$ cat config.mk
export PLATFORM = asap7
export DESIGN_NAME = axi_burst_read_ram
export DESIGN_NICKNAME = d
export VERILOG_FILES = /design/src/rtl/axi_burst_read_ram.sv
export SDC_FILE = /design/constraint.sdc
export NUM_CORES = 1
export LEC_CHECK = 0
export BUFFER_PORTS_ARGS = -buffer_cell BUFx2_ASAP7_75t_R
export CORE_ASPECT_RATIO = 1.25
export CORE_MARGIN = 1.5
export CORE_UTILIZATION = 40
export CORNER = TC
export DETAILED_ROUTE_END_ITERATION = 10
export HOLD_SLACK_MARGIN = 5.0
export PLACE_DENSITY_LB_ADDON = 0.15
export SYNTH_ARGS = -nofsm -noshare
export SYNTH_HDL_FRONTEND = slang
export SYNTH_SLANG_ARGS = --single-unit
$ cat constraint.sdc
# times in ps, capacitances in fF
create_clock -name aclk -period 520 [get_ports aclk]
set_input_delay 104 -clock aclk [delete_from_list [all_inputs] [get_ports aclk]]
set_output_delay 104 -clock aclk [all_outputs]
set_load 2 [all_outputs]
$ cat src/rtl/axi_burst_read_ram.sv
// AXI4 read-channel slave over a preloadable word RAM; serves one FIXED/INCR(/WRAP) AR burst at a time.
// Latency: first R beat the cycle after the AR handshake, then one beat per cycle; one idle cycle between bursts.
// Backpressure: rvalid && !rready holds rdata/rresp/rlast; arready low during a burst. WRAP needs AXI_BURST_READ_RAM_WRAP_EN.
module axi_burst_read_ram #(
    parameter int ADDRESS_WIDTH = 8,
    parameter int DATA_WIDTH    = 32,
    parameter int DEPTH         = 32
) (
    input  logic                     aclk,
    input  logic                     areset,
    input  logic [ADDRESS_WIDTH-1:0] araddr,
    input  logic [7:0]               arlen,
    input  logic [2:0]               arsize,
    input  logic [1:0]               arburst,
    input  logic                     arvalid,
    output logic                     arready,
    output logic [DATA_WIDTH-1:0]    rdata,
    output logic [1:0]               rresp,
    output logic                     rlast,
    output logic                     rvalid,
    input  logic                     rready,
    input  logic                     wr_en,
    input  logic [$clog2(DEPTH)-1:0] wr_addr,
    input  logic [DATA_WIDTH-1:0]    wr_data
);
    localparam int     BYTES     = DATA_WIDTH / 8;
    localparam int     SIZE_MAX  = $clog2(BYTES);
    localparam int     IDX_W     = $clog2(DEPTH);
    localparam longint MAP_BYTES = longint'(DEPTH) * longint'(BYTES);

    localparam logic [1:0] RESP_OKAY   = 2'b00;
    localparam logic [1:0] RESP_SLVERR = 2'b10;
    localparam logic [1:0] RESP_DECERR = 2'b11;

    typedef enum logic {IDLE, BURST} state_t;
    state_t state, state_nxt;

    logic [DATA_WIDTH-1:0] mem [DEPTH];

    // Burst context captured at the AR handshake; cur_addr is the address of the beat on the bus.
    logic [ADDRESS_WIDTH-1:0] cur_addr;
    logic [7:0]               len_q;
    logic [7:0]               cnt;
    logic [2:0]               size_q;
    logic [1:0]               burst_q;
    logic                     slverr_q;
`ifdef AXI_BURST_READ_RAM_WRAP_EN
    logic [ADDRESS_WIDTH-1:0] wmask_q;
`endif

    logic                     ar_hs;
    logic                     r_hs;
    logic                     fetch;
    logic                     slverr_in;
    logic                     wrap_ok;
    logic [ADDRESS_WIDTH-1:0] step;
    logic [ADDRESS_WIDTH-1:0] size_mask;
    logic [ADDRESS_WIDTH-1:0] next_addr;
    logic [ADDRESS_WIDTH-1:0] fetch_addr;
    logic [7:0]               fetch_cnt;
    logic [7:0]               fetch_len;
    logic                     fetch_slverr;
    logic                     fetch_decerr;
    logic [IDX_W-1:0]         fetch_idx;

    // State register.
    always_ff @(posedge aclk) begin
        if (areset) begin
            state <= IDLE;
        end else begin
            state <= state_nxt;
        end
    end

    // Next state and beat-fetch control: a fetch loads the beat that will be on the bus next cycle.
    always_comb begin
        state_nxt = state;
        ar_hs     = 1'b0;
        r_hs      = rvalid && rready;
        fetch     = 1'b0;
        case (state)
            IDLE: begin
                ar_hs = arvalid && arready;
                fetch = ar_hs;
                if (ar_hs) begin
                    state_nxt = BURST;
                end
            end
            BURST: begin
                fetch = r_hs && !rlast;
                if (r_hs && rlast) begin
                    state_nxt = IDLE;
                end
            end
            default: state_nxt = IDLE;
        endcase
    end

    // Whole-burst error check on the incoming AR request.
    always_comb begin
        wrap_ok = 1'b0;
`ifdef AXI_BURST_READ_RAM_WRAP_EN
        wrap_ok = ((arlen == 8'd1) || (arlen == 8'd3) || (arlen == 8'd7) || (arlen == 8'd15))
               && ((araddr & ((ADDRESS_WIDTH'(1) << arsize) - ADDRESS_WIDTH'(1))) == '0);
`endif
        slverr_in = (int'(arsize) > SIZE_MAX)
                 || (arburst == 2'b11)
                 || ((arburst == 2'b10) && !wrap_ok);
    end

    // Address of the beat after cur_addr; INCR realigns an unaligned start down to the beat size.
    always_comb begin
        step      = ADDRESS_WIDTH'(1) << size_q;
        size_mask = step - ADDRESS_WIDTH'(1);
        case (burst_q)
            2'b01:   next_addr = (cur_addr & ~size_mask) + step;
`ifdef AXI_BURST_READ_RAM_WRAP_EN
            2'b10:   next_addr = (cur_addr & ~wmask_q) | ((cur_addr + step) & wmask_q);
`endif
            default: next_addr = cur_addr;
        endcase
    end

    // Select the beat being fetched: the AR start address, or the next beat of the current burst.
    always_comb begin
        fetch_addr   = ar_hs ? araddr    : next_addr;
        fetch_cnt    = ar_hs ? 8'd0      : cnt + 8'd1;
        fetch_len    = ar_hs ? arlen     : len_q;
        fetch_slverr = ar_hs ? slverr_in : slverr_q;
        fetch_decerr = 64'(fetch_addr) >= MAP_BYTES;
        fetch_idx    = IDX_W'(fetch_addr >> SIZE_MAX);
    end

    // Sideband preload; a same-cycle fetch of the same word sees the old contents.
    always_ff @(posedge aclk) begin
        if (wr_en) begin
            mem[wr_addr] <= wr_data;
        end
    end

    // Burst context capture and registered R channel.
    always_ff @(posedge aclk) begin
        if (areset) begin
            arready  <= 1'b0;
            rvalid   <= 1'b0;
            rlast    <= 1'b0;
            rresp    <= RESP_OKAY;
            rdata    <= '0;
            cnt      <= 8'd0;
            cur_addr <= '0;
            len_q    <= 8'd0;
            size_q   <= 3'd0;
            burst_q  <= 2'b00;
            slverr_q <= 1'b0;
`ifdef AXI_BURST_READ_RAM_WRAP_EN
            wmask_q  <= '0;
`endif
        end else begin
            arready <= (state_nxt == IDLE);
            if (ar_hs) begin
                len_q    <= arlen;
                size_q   <= arsize;
                burst_q  <= arburst;
                slverr_q <= slverr_in;
`ifdef AXI_BURST_READ_RAM_WRAP_EN
                wmask_q  <= ADDRESS_WIDTH'(((32'(arlen) + 32'd1) << arsize) - 32'd1);
`endif
            end
            if (fetch) begin
                cur_addr <= fetch_addr;
                cnt      <= fetch_cnt;
                rvalid   <= 1'b1;
                rlast    <= (fetch_cnt == fetch_len);
                if (fetch_slverr) begin
                    rresp <= RESP_SLVERR;
                    rdata <= '0;
                end else if (fetch_decerr) begin
                    rresp <= RESP_DECERR;
                    rdata <= '0;
                end else begin
                    rresp <= RESP_OKAY;
                    rdata <= mem[fetch_idx];
                end
            end else if (r_hs) begin
                rvalid <= 1'b0;
                rlast  <= 1'b0;
            end
        end
    end
endmodule
==> impl_metrics.env, run 1 <==
export IMPL_status="completed"
export IMPL_arrival_ps=592
export IMPL_post_cts_resized=0
export IMPL_combPwrFrac=0.273
export IMPL_post_cts_setup_buffers=0
export IMPL_avgSynthCellArea_um2=0.129
export IMPL_cellLeakagePower_nw=644
export IMPL_final_max_slew_violation_count=0
export IMPL_whs_endpoint="cur_addr[1]"
export IMPL_slew_headroom=0.413
export IMPL_async_reset_ff_frac=0
export IMPL_synth_ff_type="DFFHQNx1"
export IMPL_syn_num_nets=5668
export IMPL_hp_start="areset"
export IMPL_p_switching_mw=2.30
export IMPL_dr_pass1_iters=5
export IMPL_cts_buffers=58
export IMPL_rows=175
export IMPL_grt_max_degree=53
export IMPL_cts_buffer_depth=3
export IMPL_synth_area_leader_cell="DFFHQNx1"
export IMPL_r2r_end="rdata[23]"
export IMPL_die_w_um=41.0
export IMPL_avgViaCountPerCell=8.59
export IMPL_io_pins=100
export IMPL_syn_area_um2=723
export IMPL_synth_area_leaders="DFFHQNx1 (44%), AO21x1 (16%), NOR2x1 (13%), AND3x1 (8.4%), BUFx2 (5.9%)"
export IMPL_grt_overflow=0
export IMPL_hold_buffers=0
export IMPL_root_buffer="BUFx16f"
export IMPL_p_sw_frac=0.273
export IMPL_vias=50966
export IMPL_synth_top_area_frac=0.440
export IMPL_final_setup_skew_ps=11.8
export IMPL_p_per_area_mw_per_mm2=11000
export IMPL_gp_congestion=0.566
export IMPL_start_util=0.403
export IMPL_grt_pass1_wl_um=28100
export IMPL_drive_gt1_frac=0.171
export IMPL_grt_pass1_vias=43436
export IMPL_worst_hold_path_type="in2reg"
export IMPL_route_detailed_drc=0
export IMPL_layout_commonest_cell="AO21x1"
export IMPL_worst_ep_required_time_ps=596
export IMPL_cts_sinks=1092
export IMPL_irDropWorstVdd_mv=5.21
export IMPL_endpoint_kind="register"
export IMPL_core_mm2=0.00180
export IMPL_cts_max_level=2
export IMPL_fin_crit_ps=515
export IMPL_clk_pin_slew_ps=19
export IMPL_reg2reg_depth=10
export IMPL_track_usage=0.110
export IMPL_worst_pin_slew_ps=188
export IMPL_hpwl_um=12200
export IMPL_port_buffers=99
export IMPL_dp_cells=5830
export IMPL_wl_um=19800
export IMPL_dieArea_mm2=0.00207
export IMPL_maxCapViolCount=0
export IMPL_yosysWarnings=1
export IMPL_hold_viol=0
export IMPL_diodes=0
export IMPL_drt_initial_drc_count=1405
export IMPL_synth_cell_types=37
export IMPL_ant_nets=0
export IMPL_routedWlPerCell_um=3.34
export IMPL_die_h_um=50.5
export IMPL_finalNonFillerCells=5935
export IMPL_fmax_ghz=1.94
export IMPL_start_kind="register"
export IMPL_syn_inst=5605
export IMPL_seq_power_share=0.457
export IMPL_whs_path_depth=2
export IMPL_cp_max_fo=20
export IMPL_r2r_start="size_q[1]"
export IMPL_rsz0062_at_grt="false"
export IMPL_p_clk_frac=0.270
export IMPL_area_growth_pct=5.74
export IMPL_yosysSeqAreaShare=0.440
export IMPL_final_cell_mix="AO21x1 (1293), DFFHQNx1 (1092), NOR2x1 (1047)"
export IMPL_setup_viol=0
export IMPL_intPower_mw=6.14
export IMPL_whs_ps=31.8
export IMPL_finalNetCount=5515
export IMPL_reg2reg_slack_ps=5
export IMPL_min_period_over_period=0.991
export IMPL_clk_latency_ps=99
export IMPL_yosys_register_bits=1092
export IMPL_cts_tree="built"
export IMPL_path_class="reg2reg"
-- cell usage after synthesis, drive strengths merged, types with 56 or more instances --
master	n
AND3	691
OR5	97
OA21	104
AO21	1293
OR3	81
DFFHQN	1092
AND4	79
AND2	99
OA22	94
BUF	593
INV	56
NOR2	1047
OR2	71
-- worst max path at each step --
stage	from	to	cells past startpoint
3_3_place_gp	arvalid	rdata[5]	14
2_1_floorplan	arvalid	rdata[0]	11
5_1_grt	state	rdata[2]	13
3_5_place_dp	arvalid	rdata[9]	14
6_report	size_q[1]	rdata[23]	10
4_1_cts	state	rdata[14]	13
-- per-stage QoR --
stage / utilization / TNS (ps) / setup WS [ps] / cell area (µm²) / power, mW
global placement: 0.407 / -440 / -24.5 / 732 / 6.22
detailed placement: 0.407 / -346 / -20.2 / 732 / 6.23
global route: 0.426 / 0 / 1.10 / 765 / 8.66
finish: 0.426 / 0 / 4.81 / 765 / 8.45
floorplan: - / 0 / 55.0 / 723 / 5.88
CTS: 0.426 / 0 / 20.4 / 765 / 8.46
-- cell families (layout without fill, tap and decap cells) --
group | count (synthesis) | count (layout) | share of synthesized area
buffers and inverters | 649 | 541 | 0.0639
AOI/OAI and AO/OA | 1636 | 1636 | 0.218
DFF | 1092 | 1092 | 0.440
xor gates and xnor gates | 21 | 21 | 0.00466
and+or+nand+nor | 2207 | 2207 | 0.273
-- state kept, by name, summed over array words and instances, names as in the netlist --
register and count:
mem 1024, rdata 32, cnt 8, cur_addr 8
len_q 8, size_q 3, burst_q 2, rresp 2
arready 1, rlast 1, rvalid 1, slverr_q 1
state 1
-- metal layers --
layer	global-route usage	wire length [µm]	vias up
M7	0	0	-
M6	0	1	0
M2	0.271	8170	29036
M5	0.0123	289	2
M3	0.229	9650	2683
M4	0.0232	1740	188
M1	-	-	19057
-- worst max-delay path, stage by stage (launching register included) --
cell and delay, ps:
DFFHQNx1 73, INVx1 33, OR4x1 46, AO221x2 43
AO222x2 51, OR3x1 39, BUFx3 34, OR5x1 59
OA211x2 39, AO221x1 31, OAI22x1 15
-- cell type report --
type | count | area [µm²]
multi-input combinational | 3864 | 359
tap | 438 | 12.8
sequential | 1092 | 318
inverter | 56 | 2.46
clock buffer | 97 | 32.4
clock inverter | 8 | 0.671
fill | 8686 | 1030
timing repair buffer | 380 | 39.4
-- power by group through the flow --
stage | Clock, mW | Combinational (mW) | Sequential (mW)
global placement | 0 | 2.28 | 3.95
global route | 2.36 | 2.41 | 3.89
floorplan | 0 | 1.99 | 3.89
detailed placement | 0 | 2.29 | 3.94
CTS | 2.29 | 2.30 | 3.87
finish | 2.28 | 2.31 | 3.86
Note: power is estimated with default switching activity, not from simulation.
==> run 2: changes to the inputs <==
--- a/config.mk
+++ b/config.mk
@@ -12,7 +12,8 @@
 export CORNER = TC
 export DETAILED_ROUTE_END_ITERATION = 10
 export HOLD_SLACK_MARGIN = 5.0
-export PLACE_DENSITY_LB_ADDON = 0.15
+export PLACE_DENSITY = 0.68
+export SETUP_SLACK_MARGIN = 15.0
 export SYNTH_ARGS = -nofsm -noshare
 export SYNTH_HDL_FRONTEND = slang
 export SYNTH_SLANG_ARGS = --single-unit
==> run 2 against run 1 <==
Clock skew increased by 0.39 ps. Setup slack improved by 15 ps. Die area unchanged. Power decreased by 0.58%. Via count about the same. Maximum frequency increased by 2.9%. Register-to-register slack improved by 15 ps. Non-clock buffer count decreased by 42. Core utilization decreased by 0.23 points. Largest power group unchanged. Highest routed layer is now M5.
==> impl_metrics.env, run 2 (synthesis results as in run 1) <==
export IMPL_worst_pin_slew_ps=204
export IMPL_clk_latency_ps=99
export IMPL_intPower_mw=6.10
export IMPL_hold_viol=0
export IMPL_port_buffers=99
export IMPL_r2r_end="rdata[3]"
export IMPL_hp_start="areset"
export IMPL_worst_hold_path_type="in2reg"
export IMPL_fin_crit_ps=501
export IMPL_cts_buffers=56
export IMPL_dieArea_mm2=0.00207
export IMPL_die_w_um=41.0
export IMPL_cts_buffer_depth=3
export IMPL_route_detailed_drc=0
export IMPL_rsz0062_at_grt="false"
export IMPL_final_util=0.423
export IMPL_fmax_ghz=2.00
export IMPL_cp_common_cell="BUFx6f"
export IMPL_cts_tree="built"
export IMPL_crit_buf_inv=3
export IMPL_track_usage=0.102
export IMPL_rows=175
export IMPL_vias=50995
export IMPL_finalNetCount=5471
export IMPL_largest_register_ffs=1024
export IMPL_core_mm2=0.00180
export IMPL_r2r_start="size_q[1]"
export IMPL_final_setup_skew_ps=12.2
export IMPL_root_buffer="BUFx16f"
export IMPL_reg2reg_slack_ps=19
export IMPL_avgViaCountPerCell=8.65
export IMPL_slew_headroom=0.362
export IMPL_die_h_um=50.5
export IMPL_regMostFlops="mem"
export IMPL_arrival_ps=579
export IMPL_min_period_over_period=0.963
export IMPL_setup_viol=0
export IMPL_final_cell_mix="AO21x1 (1293), DFFHQNx1 (1091), NOR2x1 (1047)"
export IMPL_diodes=0
export IMPL_whs_endpoint="cur_addr[1]"
export IMPL_clk_pin_slew_ps=16
export IMPL_cts_sinks=1092
export IMPL_crit_family="compound AO/OA/AOI/OAI gates"
export IMPL_hpwl_um=11400
export IMPL_whs_path_depth=2
export IMPL_worst_ep_required_time_ps=599
export IMPL_seq_power_share=0.460
export IMPL_endpoint_kind="register"
export IMPL_worstSetupPathDepth=12
export IMPL_layout_commonest_cell="AO21x1"
export IMPL_grt_overflow=0
export IMPL_start_kind="register"
export IMPL_p_per_area_mw_per_mm2=11000
export IMPL_cellLeakagePower_nw=637
export IMPL_grt_max_degree=64
export IMPL_cts_max_level=2
export IMPL_filler_cell_count=8308
export IMPL_area_growth_pct=5.16
export IMPL_biggestRegsByFlops="mem x1024, rdata x32"
export IMPL_p_total_mw=8.40
export IMPL_drive_gt1_frac=0.164
export IMPL_p_switching_mw=2.30
export IMPL_fin_area_um2=760
export IMPL_dr_pass1_iters=6
export IMPL_ant_nets=0
export IMPL_cp_max_fo=17
export IMPL_maxCapViolCount=0
export IMPL_final_setup_tns_ps=0
export IMPL_reg2reg_depth=12
export IMPL_grt_pass1_wl_um=26600
export IMPL_start_util=0.403
export IMPL_p_sw_frac=0.274
export IMPL_p_clk_frac=0.268
export IMPL_path_class="reg2reg"
export IMPL_final_max_slew_violation_count=0
export IMPL_wl_um=18400
export IMPL_cpPeakStageDelay_ps=66
export IMPL_drt_initial_drc_count=1325
export IMPL_grt_pass1_vias=44063
export IMPL_crit_slowest_cell="DFFHQNx1"
export IMPL_io_pins=100
export IMPL_status="completed"
export IMPL_cp_cell_sequence="BUFx6f -> OR3x1 -> AND2x2 -> AO221x2 -> AO222x2 -> OR3x1 -> BUFx6f -> BUFx6f -> OR5x1 -> OA211x2 -> AO221x1 -> OAI22x1"
export IMPL_combPwrFrac=0.272
export IMPL_routedWlPerCell_um=3.13
export IMPL_irDropWorstVdd_mv=4.92
export IMPL_place_area_um2=727
export IMPL_gp_congestion=0.575
## run 2: cell count changes in the layout (fill, tap and decap cells not counted), sizes merged
cell | previous run | this run
INV | 64 | 68
BUF | 477 | 430
## run 2: worst max path at each step
stage	start	slack (ps)	to
after floorplan	arvalid	55	rdata[0]
after global placement	arvalid	-4	rdata[16]
after detailed placement	arvalid	-5	rdata[16]
after CTS	size_q[1]	17	rdata[3]
after global routing	size_q[1]	14	rdata[3]
final	size_q[1]	19	rdata[3]
## run 2: metrics by stage
stage,hold slack [ps],setup slack [ps],cells
2_1_floorplan,50.5,55.0,5605
6_report,37.7,19.4,5892
5_1_grt,30.7,14.1,5892
3_5_place_dp,53.3,-4.94,5784
3_3_place_gp,52.5,-4.42,5784
4_1_cts,20.1,16.6,5888
## run 2: what timing repair did
action	in CTS	in global routing
endpoints found under the setup margin	0	24
setup buffers	0	2
resized for setup	0	7
hold buffers	0	0
## run 2: metal layers
layer,wire [µm],GRT usage,vias up,part of all wire
M1,-,-,18970,-
M2,7050,0.253,28401,0.38
M3,8800,0.208,3392,0.48
M4,2250,0.0227,232,0.12
M5,336,0.0140,0,0.018
M6,0,0,0,0
M7,0,0,-,0
## run 2: area by class of cell
type	count	area, µm²	area share
Clock inverter	12	1.20	0.00157
Timing Repair Buffer	338	35.6	0.0468
Sequential cell	1092	318	0.419
Clock buffer	92	31.4	0.0414
Tap cell	438	12.8	0.0168
Inverter	56	2.46	0.00324
Multi-Input combinational cell	3864	359	0.471
## run 2: power groups by stage
stage,Combinational (mW),Sequential [mW],Clock (mW)
4_1_cts,2.27,3.87,2.26
5_1_grt,2.38,3.89,2.32
6_report,2.29,3.86,2.25
3_5_place_dp,2.25,3.94,0
2_1_floorplan,1.99,3.89,0
3_3_place_gp,2.24,3.94,0
==> run 3: changes to the inputs <==
==> constraint.sdc (replaced) <==
# times in ps, capacitances in fF
create_clock -name aclk -period 520 [get_ports aclk]
set_input_delay 78 -clock aclk [delete_from_list [all_inputs] [get_ports aclk]]
set_output_delay 78 -clock aclk [all_outputs]
set_load 2 [all_outputs]
==> run 3 against run 2 <==
Flip-flop and latch count stayed put. Critical path type unchanged. Non-clock buffer count shrank 27. Clock skew shrank 0.12 ps. Register-to-register slack about the same. Global-route usage about the same. Maximum frequency is 0.12% higher. First-iteration DRC count rose by 9.0%.
==> impl_metrics.env, run 3 (synthesis results as in run 1) <==
export IMPL_filler_cell_count=8310
export IMPL_cts_sinks=1092
export IMPL_final_setup_tns_ps=0
export IMPL_die_h_um=50.5
export IMPL_wl_m2_um=7020
export IMPL_endpoint_kind="register"
export IMPL_ant_nets=0
export IMPL_irDropWorstVdd_mv=6.20
export IMPL_crit_path_start="state"
export IMPL_setup_viol=0
export IMPL_fin_crit_ps=500
export IMPL_io_pins=100
export IMPL_path_class="reg2reg"
export IMPL_final_cell_mix="AO21x1 (1293), DFFHQNx1 (1091), NOR2x1 (1047)"
export IMPL_rows=175
export IMPL_cts_max_level=2
export IMPL_cellLeakagePower_nw=628
export IMPL_grt_pass1_wl_um=26600
export IMPL_grt_max_degree=65
export IMPL_dr_pass1_iters=5
export IMPL_intPower_mw=6.05
export IMPL_dieArea_mm2=0.00207
export IMPL_final_setup_skew_ps=12.1
export IMPL_hold_viol=0
export IMPL_p_per_area_mw_per_mm2=11000
export IMPL_finalNetCount=5445
export IMPL_rsz0062_at_grt="true"
export IMPL_avgViaCountPerCell=8.63
export IMPL_worst_pin_slew_ps=196
export IMPL_p_switching_mw=2.30
export IMPL_worst_hold_path_type="in2reg"
export IMPL_vias=50626
export IMPL_dr_wl_m3_um=8610
export IMPL_grt_overflow=0
export IMPL_r2r_start="state"
export IMPL_dr_wl_m4_um=2380
export IMPL_cts_tree="built"
export IMPL_start_util=0.403
export IMPL_root_buffer="BUFx16f"
export IMPL_status="completed"
export IMPL_final_util=0.421
export IMPL_grt_pass1_vias=43725
export IMPL_p_clk_frac=0.267
export IMPL_maxCapViolCount=0
export IMPL_finalNonFillerCells=5868
export IMPL_diodes=0
export IMPL_biggestRegsByFlops="mem x1024, rdata x32"
export IMPL_port_buffers=99
export IMPL_p_sw_frac=0.275
export IMPL_final_max_slew_violation_count=0
export IMPL_wl_um=18400
export IMPL_cp_max_fo=58
export IMPL_hpwl_um=11100
export IMPL_cts_buffers=57
export IMPL_regMostFlops="mem"
export IMPL_routedWlPerCell_um=3.13
export IMPL_area_growth_pct=4.60
export IMPL_start_kind="register"
export IMPL_core_mm2=0.00180
export IMPL_seq_power_share=0.463
export IMPL_fin_area_um2=756
export IMPL_layout_commonest_cell="AO21x1"
export IMPL_arrival_ps=577
export IMPL_drive_gt1_frac=0.161
export IMPL_track_usage=0.102
export IMPL_whs_ps=22.3
export IMPL_clk_latency_ps=99
export IMPL_drt_initial_drc_count=1444
export IMPL_dp_cells=5746
export IMPL_r2r_end="rdata[7]"
export IMPL_reg2reg_depth=12
export IMPL_worst_ep_required_time_ps=597
export IMPL_cts_buffer_depth=3
export IMPL_gp_congestion=0.583
export IMPL_slew_headroom=0.386
export IMPL_route_detailed_drc=0
export IMPL_endpoint="rdata[7]"
export IMPL_fmax_ghz=2.00
export IMPL_place_area_um2=722
export IMPL_clk_pin_slew_ps=18
export IMPL_min_period_over_period=0.961
export IMPL_die_w_um=41.0
export IMPL_largest_register_ffs=1024
export IMPL_reg2reg_slack_ps=20
export IMPL_combPwrFrac=0.271
==> run 3: cell types whose count changed in the layout (fill, tap and decap cells not counted), moves of 3 or more <==
| cell | before | now |
|---|---|---|
| BUFx24 | 62 | 59 |
| BUFx3 | 121 | 111 |
| INVx3 | 5 | 8 |
| BUFx4f | 13 | 9 |
| BUFx6f | 109 | 78 |
| BUFx2 | 108 | 123 |
| BUFx10 | 9 | 17 |
==> run 3: worst max-delay path: stages (launching register included) <==
cell and delay (ps):
DFFHQNx1 68, AND2x4 31, AOI211x1 35, BUFx3 33, NAND3x1 28, NAND3x1 22, BUFx6f 27, BUFx10 34
AND3x1 35, OR5x1 50, OA211x2 40, AO221x1 31, OAI22x1 15
==> run 3: routing by layer <==
metal,up-vias,track usage
M5,8,0.0142
M3,3307,0.203
M4,238,0.0265
M1,18920,-
M7,-,0
M6,2,0
M2,28151,0.253
==> run 3: final cells by class <==
type | count | area, µm² | area share
clock inverter | 15 | 1.84 | 0.00243
inverter | 56 | 2.46 | 0.00326
tap | 438 | 12.8 | 0.0169
timing repair buffer | 311 | 31.2 | 0.0413
clock buffer | 92 | 31.0 | 0.0410
multi-input combinational | 3864 | 359 | 0.474
sequential | 1092 | 318 | 0.421
==> run 3: power by group through the flow <==
stage | logic [mW] | registers (mW) | clock network, mW
5_1_grt | 2.36 | 3.89 | 2.30
6_report | 2.26 | 3.86 | 2.23
2_1_floorplan | 1.99 | 3.89 | 0
3_5_place_dp | 2.23 | 3.94 | 0
4_1_cts | 2.24 | 3.87 | 2.24
3_3_place_gp | 2.22 | 3.94 | 0
==> run 3: through the flow <==
| step | total power [mW] | setup slack [ps] |
|---|---|---|
| after global routing | 8.55 | 14.8 |
| after CTS | 8.35 | 17.7 |
| final | 8.36 | 20.0 |
| after detailed placement | 6.17 | 25.8 |
| after floorplan | 5.88 | 76.7 |
| after global placement | 6.16 | 24.5 |
==> run 3: timing repair <==
item,in CTS,in global routing
hold buffers,14,0
setup buffers,0,1
gates resized for setup,1,8
setup endpoints to repair,2,28
pin swaps,0,1
endpoints found under the hold margin,20,0
==> run 3: how the worst min path moves through the flow <==
| stage | start | end | slack [ps] | depth (start not counted) |
|---|---|---|---|---|
| 2_1_floorplan | rdata[0] | rdata[0] | 50 | 1 |
| 3_3_place_gp | rdata[11] | rdata[11] | 53 | 1 |
| 6_report | arlen[0] | len_q[0] | 22 | 4 |
| 3_5_place_dp | rdata[30] | rdata[30] | 54 | 1 |
| 5_1_grt | arlen[0] | len_q[0] | 15 | 4 |
| 4_1_cts | arlen[0] | len_q[0] | 8 | 4 |
